**config.mk**
```make
export PLATFORM = ihp-sg13g2
export DESIGN_NAME = seq_functional_unit
export DESIGN_NICKNAME = d
export VERILOG_FILES = /design/src/rtl/seq_functional_unit.sv
export SDC_FILE = /design/constraint.sdc
export NUM_CORES = 1
export LEC_CHECK = 0
export ABC_AREA = 1
export BUFFER_PORTS_ARGS = -buffer_cell sg13g2_buf_2
export CELL_PAD_IN_SITES_DETAIL_PLACEMENT = 1
export CELL_PAD_IN_SITES_GLOBAL_PLACEMENT = 1
export CORE_MARGIN = 18
export CORE_UTILIZATION = 23
export CTS_BUF_LIST = sg13g2_buf_16
export DETAILED_ROUTE_END_ITERATION = 10
export PLACE_DENSITY = 0.44
export SLEW_MARGIN = 20
export SYNTH_ARGS = -nofsm -noshare
export SYNTH_HDL_FRONTEND = slang
export SYNTH_SLANG_ARGS = --single-unit
```
**constraint.sdc**
```tcl
create_clock -name clk -period 4.76 [get_ports clk]
set_clock_uncertainty 0.15 [all_clocks]
set_input_delay 1.428 -clock clk [delete_from_list [all_inputs] [get_ports clk]]
set_output_delay 1.428 -clock clk [all_outputs]
set_load 0.005 [all_outputs]
```
**src/rtl/seq_functional_unit.sv**
```systemverilog
// Multi-cycle functional unit: single-cycle ALU ops plus a bit-serial logical shifter.
// One request is accepted in IDLE; the result is registered with its flags and flagged by a one-cycle out_valid.
module seq_functional_unit #(
   parameter int nBit = 16
) (
   input  logic            clk,
   input  logic            rst,
   input  logic            in_valid,
   output logic            in_ready,
   input  logic [2:0]      FS,
   input  logic [nBit-1:0] A,
   input  logic [nBit-1:0] B,
   output logic            out_valid,
   output logic [nBit-1:0] out,
   output logic            zero_flag,
   output logic            carry_flag,
   output logic            ovf_flag
);

   // Shift-amount width is tied to the datapath width.
   localparam int SHW = $clog2(nBit);
   localparam int MSB = nBit - 1;
   localparam logic [SHW-1:0] AMT_ONE = SHW'(1);

   typedef enum logic [1:0] {
      S_IDLE  = 2'd0,
      S_SHIFT = 2'd1,
      S_DONE  = 2'd2
   } state_t;

   state_t          state_reg;
   logic [nBit-1:0] work_reg;
   logic [SHW-1:0]  cnt_reg;
   logic            dir_reg;
   logic [nBit-1:0] out_reg;
   logic            zero_reg;
   logic            carry_reg;
   logic            ovf_reg;
   logic            valid_reg;
   logic            ready_reg;

   logic [SHW-1:0]  amt;
   logic            go_shift;
   logic [nBit:0]   sum_ext;
   logic [nBit:0]   diff_ext;
   logic [nBit-1:0] a_step;
   logic [nBit-1:0] work_step;
   logic [nBit-1:0] imm_res_next;
   logic            imm_carry_next;
   logic            imm_ovf_next;

   function automatic logic [nBit-1:0] shift1(input logic [nBit-1:0] v, input logic right);
      return right ? {1'b0, v[nBit-1:1]} : {v[nBit-2:0], 1'b0};
   endfunction

   assign amt       = B[SHW-1:0];
   assign sum_ext   = {1'b0, A} + {1'b0, B};
   assign diff_ext  = {1'b0, A} + {1'b0, ~B} + {{nBit{1'b0}}, 1'b1};
   assign a_step    = shift1(A, FS[0]);
   assign work_step = shift1(work_reg, dir_reg);
   // Shifts of 0 or 1 finish straight from IDLE; longer ones need the SHIFT state.
   assign go_shift  = FS[2] & FS[1] & (amt > AMT_ONE);

   always_comb begin
      imm_res_next   = '0;
      imm_carry_next = 1'b0;
      imm_ovf_next   = 1'b0;
      case (FS)
         3'b000: begin
            imm_res_next   = sum_ext[nBit-1:0];
            imm_carry_next = sum_ext[nBit];
            imm_ovf_next   = (A[MSB] == B[MSB]) && (sum_ext[MSB] != A[MSB]);
         end
         3'b001: begin
            imm_res_next   = diff_ext[nBit-1:0];
            imm_carry_next = diff_ext[nBit];
            imm_ovf_next   = (A[MSB] != B[MSB]) && (diff_ext[MSB] != A[MSB]);
         end
         3'b010:  imm_res_next = A & B;
         3'b011:  imm_res_next = A | B;
         3'b100:  imm_res_next = A ^ B;
         3'b101:  imm_res_next = {{(nBit-1){1'b0}}, ($signed(A) < $signed(B))};
         default: imm_res_next = (amt == '0) ? A : a_step;
      endcase
   end

   // The first shift step is taken on the acceptance edge so a k-bit shift
   // reports its result exactly k cycles after acceptance.
   always_ff @(posedge clk) begin
      if (rst) begin
         state_reg <= S_IDLE;
         work_reg  <= '0;
         cnt_reg   <= '0;
         dir_reg   <= 1'b0;
         out_reg   <= '0;
         zero_reg  <= 1'b0;
         carry_reg <= 1'b0;
         ovf_reg   <= 1'b0;
         valid_reg <= 1'b0;
         ready_reg <= 1'b1;
      end else begin
         case (state_reg)
            S_IDLE: begin
               valid_reg <= 1'b0;
               if (in_valid) begin
                  ready_reg <= 1'b0;
                  if (go_shift) begin
                     work_reg  <= a_step;
                     cnt_reg   <= amt - AMT_ONE;
                     dir_reg   <= FS[0];
                     state_reg <= S_SHIFT;
                  end else begin
                     out_reg   <= imm_res_next;
                     zero_reg  <= (imm_res_next == '0);
                     carry_reg <= imm_carry_next;
                     ovf_reg   <= imm_ovf_next;
                     valid_reg <= 1'b1;
                     state_reg <= S_DONE;
                  end
               end
            end
            S_SHIFT: begin
               work_reg <= work_step;
               cnt_reg  <= cnt_reg - AMT_ONE;
               if (cnt_reg == AMT_ONE) begin
                  out_reg   <= work_step;
                  zero_reg  <= (work_step == '0);
                  carry_reg <= 1'b0;
                  ovf_reg   <= 1'b0;
                  valid_reg <= 1'b1;
                  state_reg <= S_DONE;
               end
            end
            S_DONE: begin
               valid_reg <= 1'b0;
               ready_reg <= 1'b1;
               state_reg <= S_IDLE;
            end
            default: begin
               valid_reg <= 1'b0;
               ready_reg <= 1'b1;
               state_reg <= S_IDLE;
            end
         endcase
      end
   end

   assign in_ready   = ready_reg;
   assign out_valid  = valid_reg;
   assign out        = out_reg;
   assign zero_flag  = zero_reg;
   assign carry_flag = carry_reg;
   assign ovf_flag   = ovf_reg;

endmodule

```
==> metrics.yaml, run 1 <==
timing:
  finalSetupViolations: 0
  slew_headroom_pct: 74.27
  period_share_pct: 82.07
  grt_setup_unrepaired: "false"
  maxSlewViolCount: 0
  worst_pin_slew_ps: 645.1
  drv_fanout: 0
  timing.hold.ws_ps: 155.4
  fmax_ghz: 0.2560
  hold_viol_final: 0
  fin_setup_tns_ps: 0
  finalCriticalPeriod_ps: 3906
drt:
  drt-vias-per-instance: 5.860
  wl_metal4_um: 240
  drtIter0Drc: 180
  dr.pass1.iters: 4
  drt-total-wl_mm: 24.66
  metal3_length_mm: 11.44
  routedLengthmetal2_mm: 12.99
  drc: 0
  wl_per_cell_um: 28.78
  num_vias: 5022
  drtAntennaViolNets: 0
global_routing:
  grt_pass1_wl_mm: 38.17
  grt_pass1_vias: 5644
  grt_max_degree: 9
  antenna_found_initial: 0
  overflow: 0
  grt_usage_pct: 6.532
power_and_ir_drop:
  power_density_nw_per_um2: 132.9
  ir_drop_v: 0.002528
  p_leak_nw: 1543
  p_int_mw: 0.9181
  seqPwrFrac_pct: 45.3
  p_comb_share_pct: 22.1
  p_sw_share_pct: 25.69
  netSwitchingPower_mw: 0.3178
  finalPower_mw: 1.237
  clkPwrFrac_pct: 32.6
cts:
  cts.reportedPaths.clkPinSlew_ps: 20
  cts_buffers: 9
  cts_buffer_depth: 2
  postCtsSetupBuffers: 0
  cts.repair.resized: 0
  cts_sinks: 44
  htree_levels: 3
  hold_buffers: 0
  clk_latency_ps: 160
  cts_tree: "built"
  clockRootBuffer: "buf_16"
placed_design:
  port_buffers: 58
  place.detailed.hpwl_mm: 20.83
  gp_congestion: 0.4811
  dp_cells: 844
  dpl_cell_area_um2: 8880
cells_and_area:
  area_delta_synth_final_pct: 13.97
  design_area_um2: 9310
  layout.cells.non_filler: 857
  final_nets: 893
  layout-drive-gt1-share_pct: 14.00
  antenna_cells: 0
setup_path:
  critPathCaptureType: "register"
  cp-start-kind: "primary input"
  critPathMostFrequentCell: "nand2_2"
  worst-path-buf-inv: 2
  crit_family: "simple AND/OR/NAND/NOR gates"
  worst_ep_required_time_ps: 4650
  cpMaxStageDelayCell: "nand3_1"
  regToRegSetupSlack_ps: 2480
  critPathArrivalTime_ps: 3800
  worstSetupPathType: "in -> reg"
  rr_startpoint: "state_reg[0]$_SDFFE_PP0P_"
  cp_max_fo: 5
  timing.rr.end: "work_reg[10]$_SDFFE_PP0P_"
  rr_worst_depth: 11
  max_stage_delay_ps: 180
yosys:
  syn_area_um2: 8168
  synth_top_area_cell: "dfrbpq_1"
  synth.top_cell.area_share_pct: 26.39
  yosys_warnings: 1
  yosys-top-cells-count: "nand2_1 (118), a21oi_1 (98), o21ai_1 (90)"
  synthTopCellsByArea: "dfrbpq_1 (26%), a21oi_1 (11%), nand2_1 (10%)"
  syn_inst: 736
  synth.most_common_cell: "nand2_1"
  ys_ff_latch: 44
  avgSynthCellArea_um2: 11.10
  synth_flop_cell: "dfrbpq_1"
  ys_types: 34
  ys_seq_area_share_pct: 26.39
floorplan:
  start_util_pct: 23.44
  ios: 59
  row_count: 49
  fp.dieH_um: 224.5
  design.die.area_um2: 50380
  core-area_um2: 34850
  die_w_um: 224.5
  tap_cells: 0
status:
  status: "completed"
job:
  maxCapViolations: 0
min_path:
  hold_depth: 2
  hp-class: "reg -> reg"
  holdPathEnd: "out[0]$_SDFFE_PP0P_"
  worstHoldStart: "out[0]$_SDFFE_PP0P_"
worst max path at each step:
stage          start                endpoint  cells past startpoint
3_5_place_dp    B[0]  zero_flag$_SDFFE_PP0P_                     34
3_3_place_gp   FS[0]  zero_flag$_SDFFE_PP0P_                     22
6_report        B[0]  zero_flag$_SDFFE_PP0P_                     34
5_1_grt         B[0]  zero_flag$_SDFFE_PP0P_                     34
2_1_floorplan   B[1]  zero_flag$_SDFFE_PP0P_                     34
4_1_cts        FS[0]  zero_flag$_SDFFE_PP0P_                     22
layer usage:
metal	vias to the layer above	GRT usage (%)	part of all wire (%)
Metal2	2330	15.66	53
Metal5	-	0	0
Metal4	0	0	0.97
Metal3	27	10.96	46
Metal1	2665	-	-
final cells by class:
type | instances | area, um2
sequential | 44 | 2156
clock inverter | 4 | 21.77
tie | 44 | 319.3
multi-input combinational | 573 | 5117
inverter | 82 | 450.0
fill | 2769 | 25540
clock buffer | 9 | 408.2
timing repair buffer | 101 | 838.3
worst min-delay path, delay by kind of cell, from the launching register on:
family / cells / cell delay [ps]
DFF: 1 / 170
AOI/OAI and AO/OA: 1 / 50
and+or+nand+nor: 1 / 40
per-stage QoR:
step                util (%)  setup slack [ps]
floorplan                  -              1255
global placement       25.48             664.4
detailed placement     25.48             673.9
CTS                    26.71             846.7
global route           26.71             460.3
finish                 26.71             853.6
kinds of logic after synthesis:
| family | count (synthesis) | synth area share (%) |
|---|---|---|
| flip-flops | 44 | 26.39 |
| other | 1 | 0.08885 |
| multiplexers | 2 | 0.4443 |
| buffers and inverters | 118 | 10.88 |
| AO/OA/AOI/OAI | 209 | 24.21 |
| XOR/XNOR | 6 | 1.066 |
| AND/OR/NAND/NOR | 356 | 36.92 |
power by group through the flow:
| stage | Clock [mW] | Combinational (mW) | Sequential [mW] |
|---|---|---|---|
| final | 0.404 | 0.273 | 0.560 |
| after global routing | 0.426 | 0.313 | 0.564 |
| after global placement | 0 | 0.276 | 0.564 |
| after detailed placement | 0 | 0.277 | 0.564 |
| after CTS | 0.413 | 0.279 | 0.561 |
| after floorplan | 0 | 0.184 | 0.560 |
cells in the final DEF (no fill, tap or decap), types with 43 or more instances in the layout:
cell type,n
nand3_1,47
dfrbpq_1,44
buf_1,43
nor2_1,78
tiehi,44
nand2_1,118
inv_1,84
buf_2,58
a21oi_1,98
o21ai_1,90
No activity file was read; power rests on OpenSTA's default activity.
==> inputs of run 2 (changes only) <==
--- a/config.mk
+++ b/config.mk
@@ -13,7 +13,7 @@
 export CORE_UTILIZATION = 23
 export CTS_BUF_LIST = sg13g2_buf_16
 export DETAILED_ROUTE_END_ITERATION = 10
-export PLACE_DENSITY = 0.44
+export PLACE_DENSITY = 0.46
 export SLEW_MARGIN = 20
 export SYNTH_ARGS = -nofsm -noshare
 export SYNTH_HDL_FRONTEND = slang
==> constraint.sdc (replaced) <==
create_clock -name clk -period 3.3 [get_ports clk]
set_clock_uncertainty 0.15 [all_clocks]
set_input_delay 0.99 -clock clk [delete_from_list [all_inputs] [get_ports clk]]
set_output_delay 0.99 -clock clk [all_outputs]
set_load 0.005 [all_outputs]
==> run 2 against run 1 <==
Effect of this change: non-clock buffer count up 126; utilization up 3.4 points; combinational power up 67%; cell area up 13%; setup slack worse by 780 ps; flip-flop and latch count unchanged; total power up 49%; critical path depth down 6.
==> metrics.yaml, run 2 (synthesis gave the netlist of run 1 again) <==
drt:
  drt-total-wl_mm: 25.15  # was 24.66 mm
  drtIter0Drc: 217  # was 180
  dr.pass1.iters: 4  # unchanged
  drc: 0  # unchanged
  drtAntennaViolNets: 0  # unchanged
  drt-vias-per-instance: 5.480  # was 5.860
  wl_per_cell_um: 25.58  # was 28.78 um
  num_vias: 5387  # was 5,022
setup_path:
  cp-start-kind: "primary input"  # unchanged
  worst_ep_required_time_ps: 3190  # was 4650 ps
  critPathArrivalTime_ps: 3120  # was 3800 ps
  critPathMostFrequentCell: "nand2_2"  # unchanged
  rr_worst_depth: 18  # was 11
  timing.rr.end: "zero_flag$_SDFFE_PP0P_"  # was work_reg[10]$_SDFFE_PP0P_
  cp_max_fo: 5  # unchanged
  critPathCaptureType: "register"  # unchanged
  max_stage_delay_ps: 140  # was 180 ps
  worstSetupPathType: "in -> reg"  # unchanged
  rr_startpoint: "state_reg[0]$_SDFFE_PP0P_"  # unchanged
  cpMaxStageDelayCell: "xor2_1"  # was nand3_1
  regToRegSetupSlack_ps: 1140  # was 2480 ps
cells_and_area:
  layout.cells.non_filler: 983  # was 857
  layout-drive-gt1-share_pct: 15.67  # was 14.00%
  final_nets: 1019  # was 893
  area_delta_synth_final_pct: 28.45  # was 13.97%
  fin_util_pct: 30.11  # was 26.71%
  layout_common_cells: "buf_1 (158), nand2_1 (106), a21oi_1 (94)"  # was nand2_1 (118), a21oi_1 (98), o21ai_1 (90)
  layout_commonest_cell: "buf_1"  # was nand2_1
  antenna_cells: 0  # unchanged
cts:
  clockRootBuffer: "buf_16"  # unchanged
  cts_tree: "built"  # unchanged
  cts_buffers: 9  # unchanged
  cts_sinks: 44  # unchanged
  htree_levels: 3  # unchanged
  clk_latency_ps: 170  # was 160 ps
  cts_buffer_depth: 2  # unchanged
  cts.reportedPaths.clkPinSlew_ps: 30  # was 20 ps
global_routing:
  grt_usage_pct: 6.562  # was 6.532%
  grt_max_degree: 9  # unchanged
  top_usage_layer: "Metal2"  # unchanged
  metal3_usage_pct: 11.08  # was 10.96%
  grt_pass1_wl_mm: 38.71  # was 38.17 mm
  overflow: 0  # unchanged
  grt_pass1_vias: 5878  # was 5,644
  globalRoutemetal4Util_pct: 0  # unchanged
  gr-usage-metal2_pct: 15.65  # was 15.66%
  antenna_found_initial: 0  # unchanged
timing:
  drv_fanout: 0  # unchanged
  grt_setup_unrepaired: "true"  # was false
  worst_pin_slew_ps: 381.9  # was 645.1 ps
  finalCriticalPeriod_ps: 3231
  maxSlewViolCount: 0  # unchanged
  finalSetupViolations: 0  # unchanged
  worst_slack_ps: 68.62  # was 853.6 ps
  hold_viol_final: 0  # unchanged
  slew_headroom_pct: 84.77  # was 74.27%
  fmax_ghz: 0.3095
  period_share_pct: 97.92
floorplan:
  fp.dieH_um: 224.5  # unchanged
  tap_cells: 0  # unchanged
  design.die.area_um2: 50380  # unchanged
  die_w_um: 224.5  # unchanged
  core-area_um2: 34850  # unchanged
  ios: 59  # unchanged
  start_util_pct: 23.44  # unchanged
  row_count: 49  # unchanged
status:
  status: "completed"  # unchanged
min_path:
  hp-class: "reg -> reg"  # unchanged
  holdPathEnd: "out_valid$_SDFFE_PP0P_"  # was out[0]$_SDFFE_PP0P_
  worstHoldStart: "out_valid$_SDFFE_PP0P_"  # was out[0]$_SDFFE_PP0P_
  hold_depth: 2  # unchanged
power_and_ir_drop:
  ir_drop_v: 0.003151  # was 0.002528 V
  p_leak_nw: 1464  # was 1543 nW
  power_density_nw_per_um2: 176.2  # was 132.9 nW/um2
placed_design:
  dp_cells: 950  # was 844
  place.detailed.hpwl_mm: 21.30  # was 20.83 mm
  port_buffers: 58  # unchanged
  place_ws_ps: -172.7  # was 673.9 ps
  gp_congestion: 0.4814  # was 0.4811
job:
  maxCapViolations: 0  # unchanged
-- run 2: cell types whose count changed in the layout (fill, tap and decap cells not counted), sizes merged --
cell / delta
buf: +126
-- run 2: worst max-delay path: cells and delay by family --
family          cells  cell delay, ps
buf+inv             4             290
compound gates      2             130
xor+xnor            1             140
simple gates       21            1580
-- run 2: power by group --
part           internal [mW]  switching, mW
logic                  0.180          0.275
clock network          0.400          0.184
registers              0.788         0.0210
-- run 2: layout make-up --
type	instances	area, um2
clock buffers	9	408.2
clock inverters	4	21.77
fillers	2798	24360
inverters	82	457.2
multi-input cells	573	5204
flip-flops and latches	44	2156
tie cells	44	319.3
repair buffers	227	1927
-- run 2: worst max path at each step --
stage | cells past startpoint | start | endpoint
2_1_floorplan | 34 | B[1] | zero_flag$_SDFFE_PP0P_
3_3_place_gp | 34 | B[1] | zero_flag$_SDFFE_PP0P_
3_5_place_dp | 34 | B[0] | zero_flag$_SDFFE_PP0P_
4_1_cts | 34 | B[0] | zero_flag$_SDFFE_PP0P_
5_1_grt | 28 | B[1] | zero_flag$_SDFFE_PP0P_
6_report | 28 | B[1] | zero_flag$_SDFFE_PP0P_
-- run 2: per-stage QoR --
step           power, mW  setup TNS (ps)  cell area [um2]  hold WS (ps)
6_report           1.849               0            10490         153.7
5_1_grt            1.941          -483.2            10490         174.6
4_1_cts            1.842               0            10130         158.1
3_5_place_dp       1.251          -750.4             9698         150.3
3_3_place_gp       1.246          -402.1             9698         143.0
2_1_floorplan      1.073               0             8481         131.6
-- run 2: metal layers --
metal	up-vias	wire, um
Metal5	-	0
Metal2	2446	13470
Metal1	2916	-
Metal3	25	11580
Metal4	0	101
-- run 2: repair_timing --
item | in CTS | in global routing
endpoints found under the hold margin | 0 | 0
endpoints found under the setup margin | 0 | 8
gates resized for setup | 0 | 33
hold buffers | 0 | 0
setup buffers | 0 | 20
==> inputs of run 3 (changes only) <==
--- a/config.mk
+++ b/config.mk
@@ -13,7 +13,9 @@
 export CORE_UTILIZATION = 23
 export CTS_BUF_LIST = sg13g2_buf_16
 export DETAILED_ROUTE_END_ITERATION = 10
+export MAX_ROUTING_LAYER = Metal4
 export PLACE_DENSITY = 0.46
+export REMOVE_ABC_BUFFERS = 1
 export SLEW_MARGIN = 20
 export SYNTH_ARGS = -nofsm -noshare
 export SYNTH_HDL_FRONTEND = slang
==> run 3 against run 2 <==
Effect of this change: global-route usage is 2.3 points higher; sequential share of layout area down 0.16 points; count of clock-buffer cells in the layout unchanged; critical path depth increased by 1; via count is 1.0% lower; cell count down 0.10%; non-clock buffer count fell by 1; clock power decreased by 0.7%; sequential power is essentially flat; utilization rose by 0.23 points; highest routed layer unchanged; critical endpoint unchanged; worst hold slack improved by 4.5 ps.
==> metrics.yaml, run 3 (synthesis gave the netlist of run 1 again) <==
drt:
  wl_metal4_um: 93  # was 101 um
  routedLengthmetal2_mm: 13.46  # was 13.47 mm
  metal3_length_mm: 11.24  # was 11.58 mm
  wl_per_cell_um: 25.25  # was 25.58 um
  drt-vias-per-instance: 5.431  # was 5.480
  num_vias: 5333  # was 5,387
  drtAntennaViolNets: 0  # unchanged
  drc: 0  # unchanged
  dr.pass1.iters: 4  # unchanged
  drt-total-wl_mm: 24.80  # was 25.15 mm
  drtIter0Drc: 192  # was 217
power_and_ir_drop:
  clkPwrFrac_pct: 31.4  # was 31.6%
  seqPwrFrac_pct: 43.7  # about the same
  p_sw_share_pct: 25.68  # was 25.93%
  p_int_mw: 1.373  # was 1.368 mW
  p_comb_share_pct: 24.9  # was 24.6%
  p_leak_nw: 1457  # was 1464 nW
  netSwitchingPower_mw: 0.4747  # was 0.4793 mW
  finalPower_mw: 1.849  # about the same
  ir_drop_v: 0.002501  # was 0.003151 V
  power_density_nw_per_um2: 174.9  # was 176.2 nW/um2
placed_design:
  port_buffers: 58  # unchanged
  place.detailed.hpwl_mm: 21.03  # was 21.30 mm
  gp_congestion: 0.6015  # was 0.4814
  dpl_cell_area_um2: 9687  # was 9698 um2
  place_ws_ps: -199.0  # was -172.7 ps
global_routing:
  grt_max_degree: 9  # unchanged
  grt_usage_pct: 8.903  # was 6.562%
  overflow: 0  # unchanged
  grt_pass1_vias: 5887  # was 5,878
  grt_pass1_wl_mm: 38.11  # was 38.71 mm
  antenna_found_initial: 0  # unchanged
cells_and_area:
  area_delta_synth_final_pct: 29.43  # was 28.45%
  layout_common_cells: "buf_1 (153), nand2_1 (102), o21ai_1 (90), a21oi_1 (90), inv_1 (82)"  # was buf_1 (158), nand2_1 (106), a21oi_1 (94)
  layout-drive-gt1-share_pct: 17.31  # was 15.67%
  design_area_um2: 10570  # was 10,490 um2
  final_nets: 1018  # was 1,019
  layout_commonest_cell: "buf_1"  # unchanged
  antenna_cells: 0  # unchanged
timing:
  maxSlewViolCount: 0  # unchanged
  period_share_pct: 96.48  # was 97.92%
  fmax_ghz: 0.3141  # was 0.3095 GHz
  timing.hold.ws_ps: 158.2  # was 153.7 ps
  finalSetupViolations: 0  # unchanged
  worst_pin_slew_ps: 300.1  # was 381.9 ps
  drv_fanout: 0  # unchanged
  grt_setup_unrepaired: "true"  # unchanged
  slew_headroom_pct: 88.03  # was 84.77%
  hold_viol_final: 0  # unchanged
  worst_slack_ps: 116.1  # was 68.62 ps
  finalCriticalPeriod_ps: 3184  # was 3231 ps
setup_path:
  worst_ep_required_time_ps: 3190  # about the same
  critPathCaptureType: "register"  # unchanged
  critPathArrivalTime_ps: 3070  # was 3120 ps
  worstSetupPathType: "in -> reg"  # unchanged
  cp-start-kind: "primary input"  # unchanged
  max_stage_delay_ps: 130  # was 140 ps
  cp_max_fo: 5  # unchanged
  critPathMostFrequentCell: "nand2_2"  # unchanged
  cpMaxStageDelayCell: "xor2_1"  # unchanged
  regToRegSetupSlack_ps: 1090  # was 1140 ps
min_path:
  hp-class: "reg -> reg"  # unchanged
floorplan:
  row_count: 49  # unchanged
  tap_cells: 0  # unchanged
  start_util_pct: 23.44  # unchanged
  core-area_um2: 34850  # unchanged
  die_w_um: 224.5  # unchanged
  design.die.area_um2: 50380  # unchanged
  ios: 59  # unchanged
  fp.dieH_um: 224.5  # unchanged
status:
  status: "completed"  # unchanged
job:
  maxCapViolations: 0  # unchanged
cts:
  cts_tree: "built"  # unchanged
  cts_buffer_depth: 2  # unchanged
  cts.reportedPaths.clkPinSlew_ps: 20  # was 30 ps
  hold_buffers: 0  # unchanged
  cts_sinks: 44  # unchanged
  cts_buffers: 9  # unchanged
  clk_latency_ps: 170  # about the same
  clockRootBuffer: "buf_16"  # unchanged
  htree_levels: 3  # unchanged
run 3: metal layers:
layer   GRT usage [%]  share of wire (%)  vias to the layer above
Metal3          10.78                 45                       22
Metal4              0               0.38                        0
Metal2          15.39                 54                     2401
Metal5              -                  0                        -
Metal1              -                  -                     2910
run 3: timing repair:
action,in CTS,in global routing
setup endpoints to repair,1,7
pin swaps,1,20
gates resized for setup,0,48
setup buffers,1,22
endpoints found under the hold margin,0,0
run 3: worst max-delay path: cells and delay by family:
family          cells  cell delay, ps
compound gates      2             160
xor+xnor            1             130
buf+inv             2             160
simple gates       24            1640
run 3: per-stage QoR:
stage | instances | util (%) | setup TNS (ps)
final | 982 | 30.34 | 0
after floorplan | 743 | - | -135.6
after global placement | 946 | 27.80 | -395.3
after detailed placement | 946 | 27.80 | -899.4
after CTS | 960 | 29.05 | 0
after global routing | 982 | 30.34 | -394.6
run 3: area by class of cell:
type / instances / area, um2
Clock buffer: 9 / 408.2
Clock inverter: 4 / 21.77
Fill cell: 2794 / 24280
Inverter: 82 / 464.5
Multi-Input combinational cell: 573 / 5262
Sequential cell: 44 / 2156
Tie cell: 44 / 319.3
Timing Repair Buffer: 226 / 1941
run 3: power groups by stage:
stage / Clock [mW] / Combinational [mW] / Sequential [mW]
after floorplan: 0 / 0.238 / 0.808
after global placement: 0 / 0.431 / 0.813
after detailed placement: 0 / 0.433 / 0.815
after CTS: 0.594 / 0.436 / 0.810
after global routing: 0.612 / 0.520 / 0.813
final: 0.581 / 0.460 / 0.808
run 3: final timing paths:
path                              from                     end  cells after the start
max                               B[1]  zero_flag$_SDFFE_PP0P_                     29
min                out[0]$_SDFFE_PP0P_     out[0]$_SDFFE_PP0P_                      2
max reg2reg  state_reg[0]$_SDFFE_PP0P_  zero_flag$_SDFFE_PP0P_                     19
min reg2reg        out[0]$_SDFFE_PP0P_     out[0]$_SDFFE_PP0P_                      2
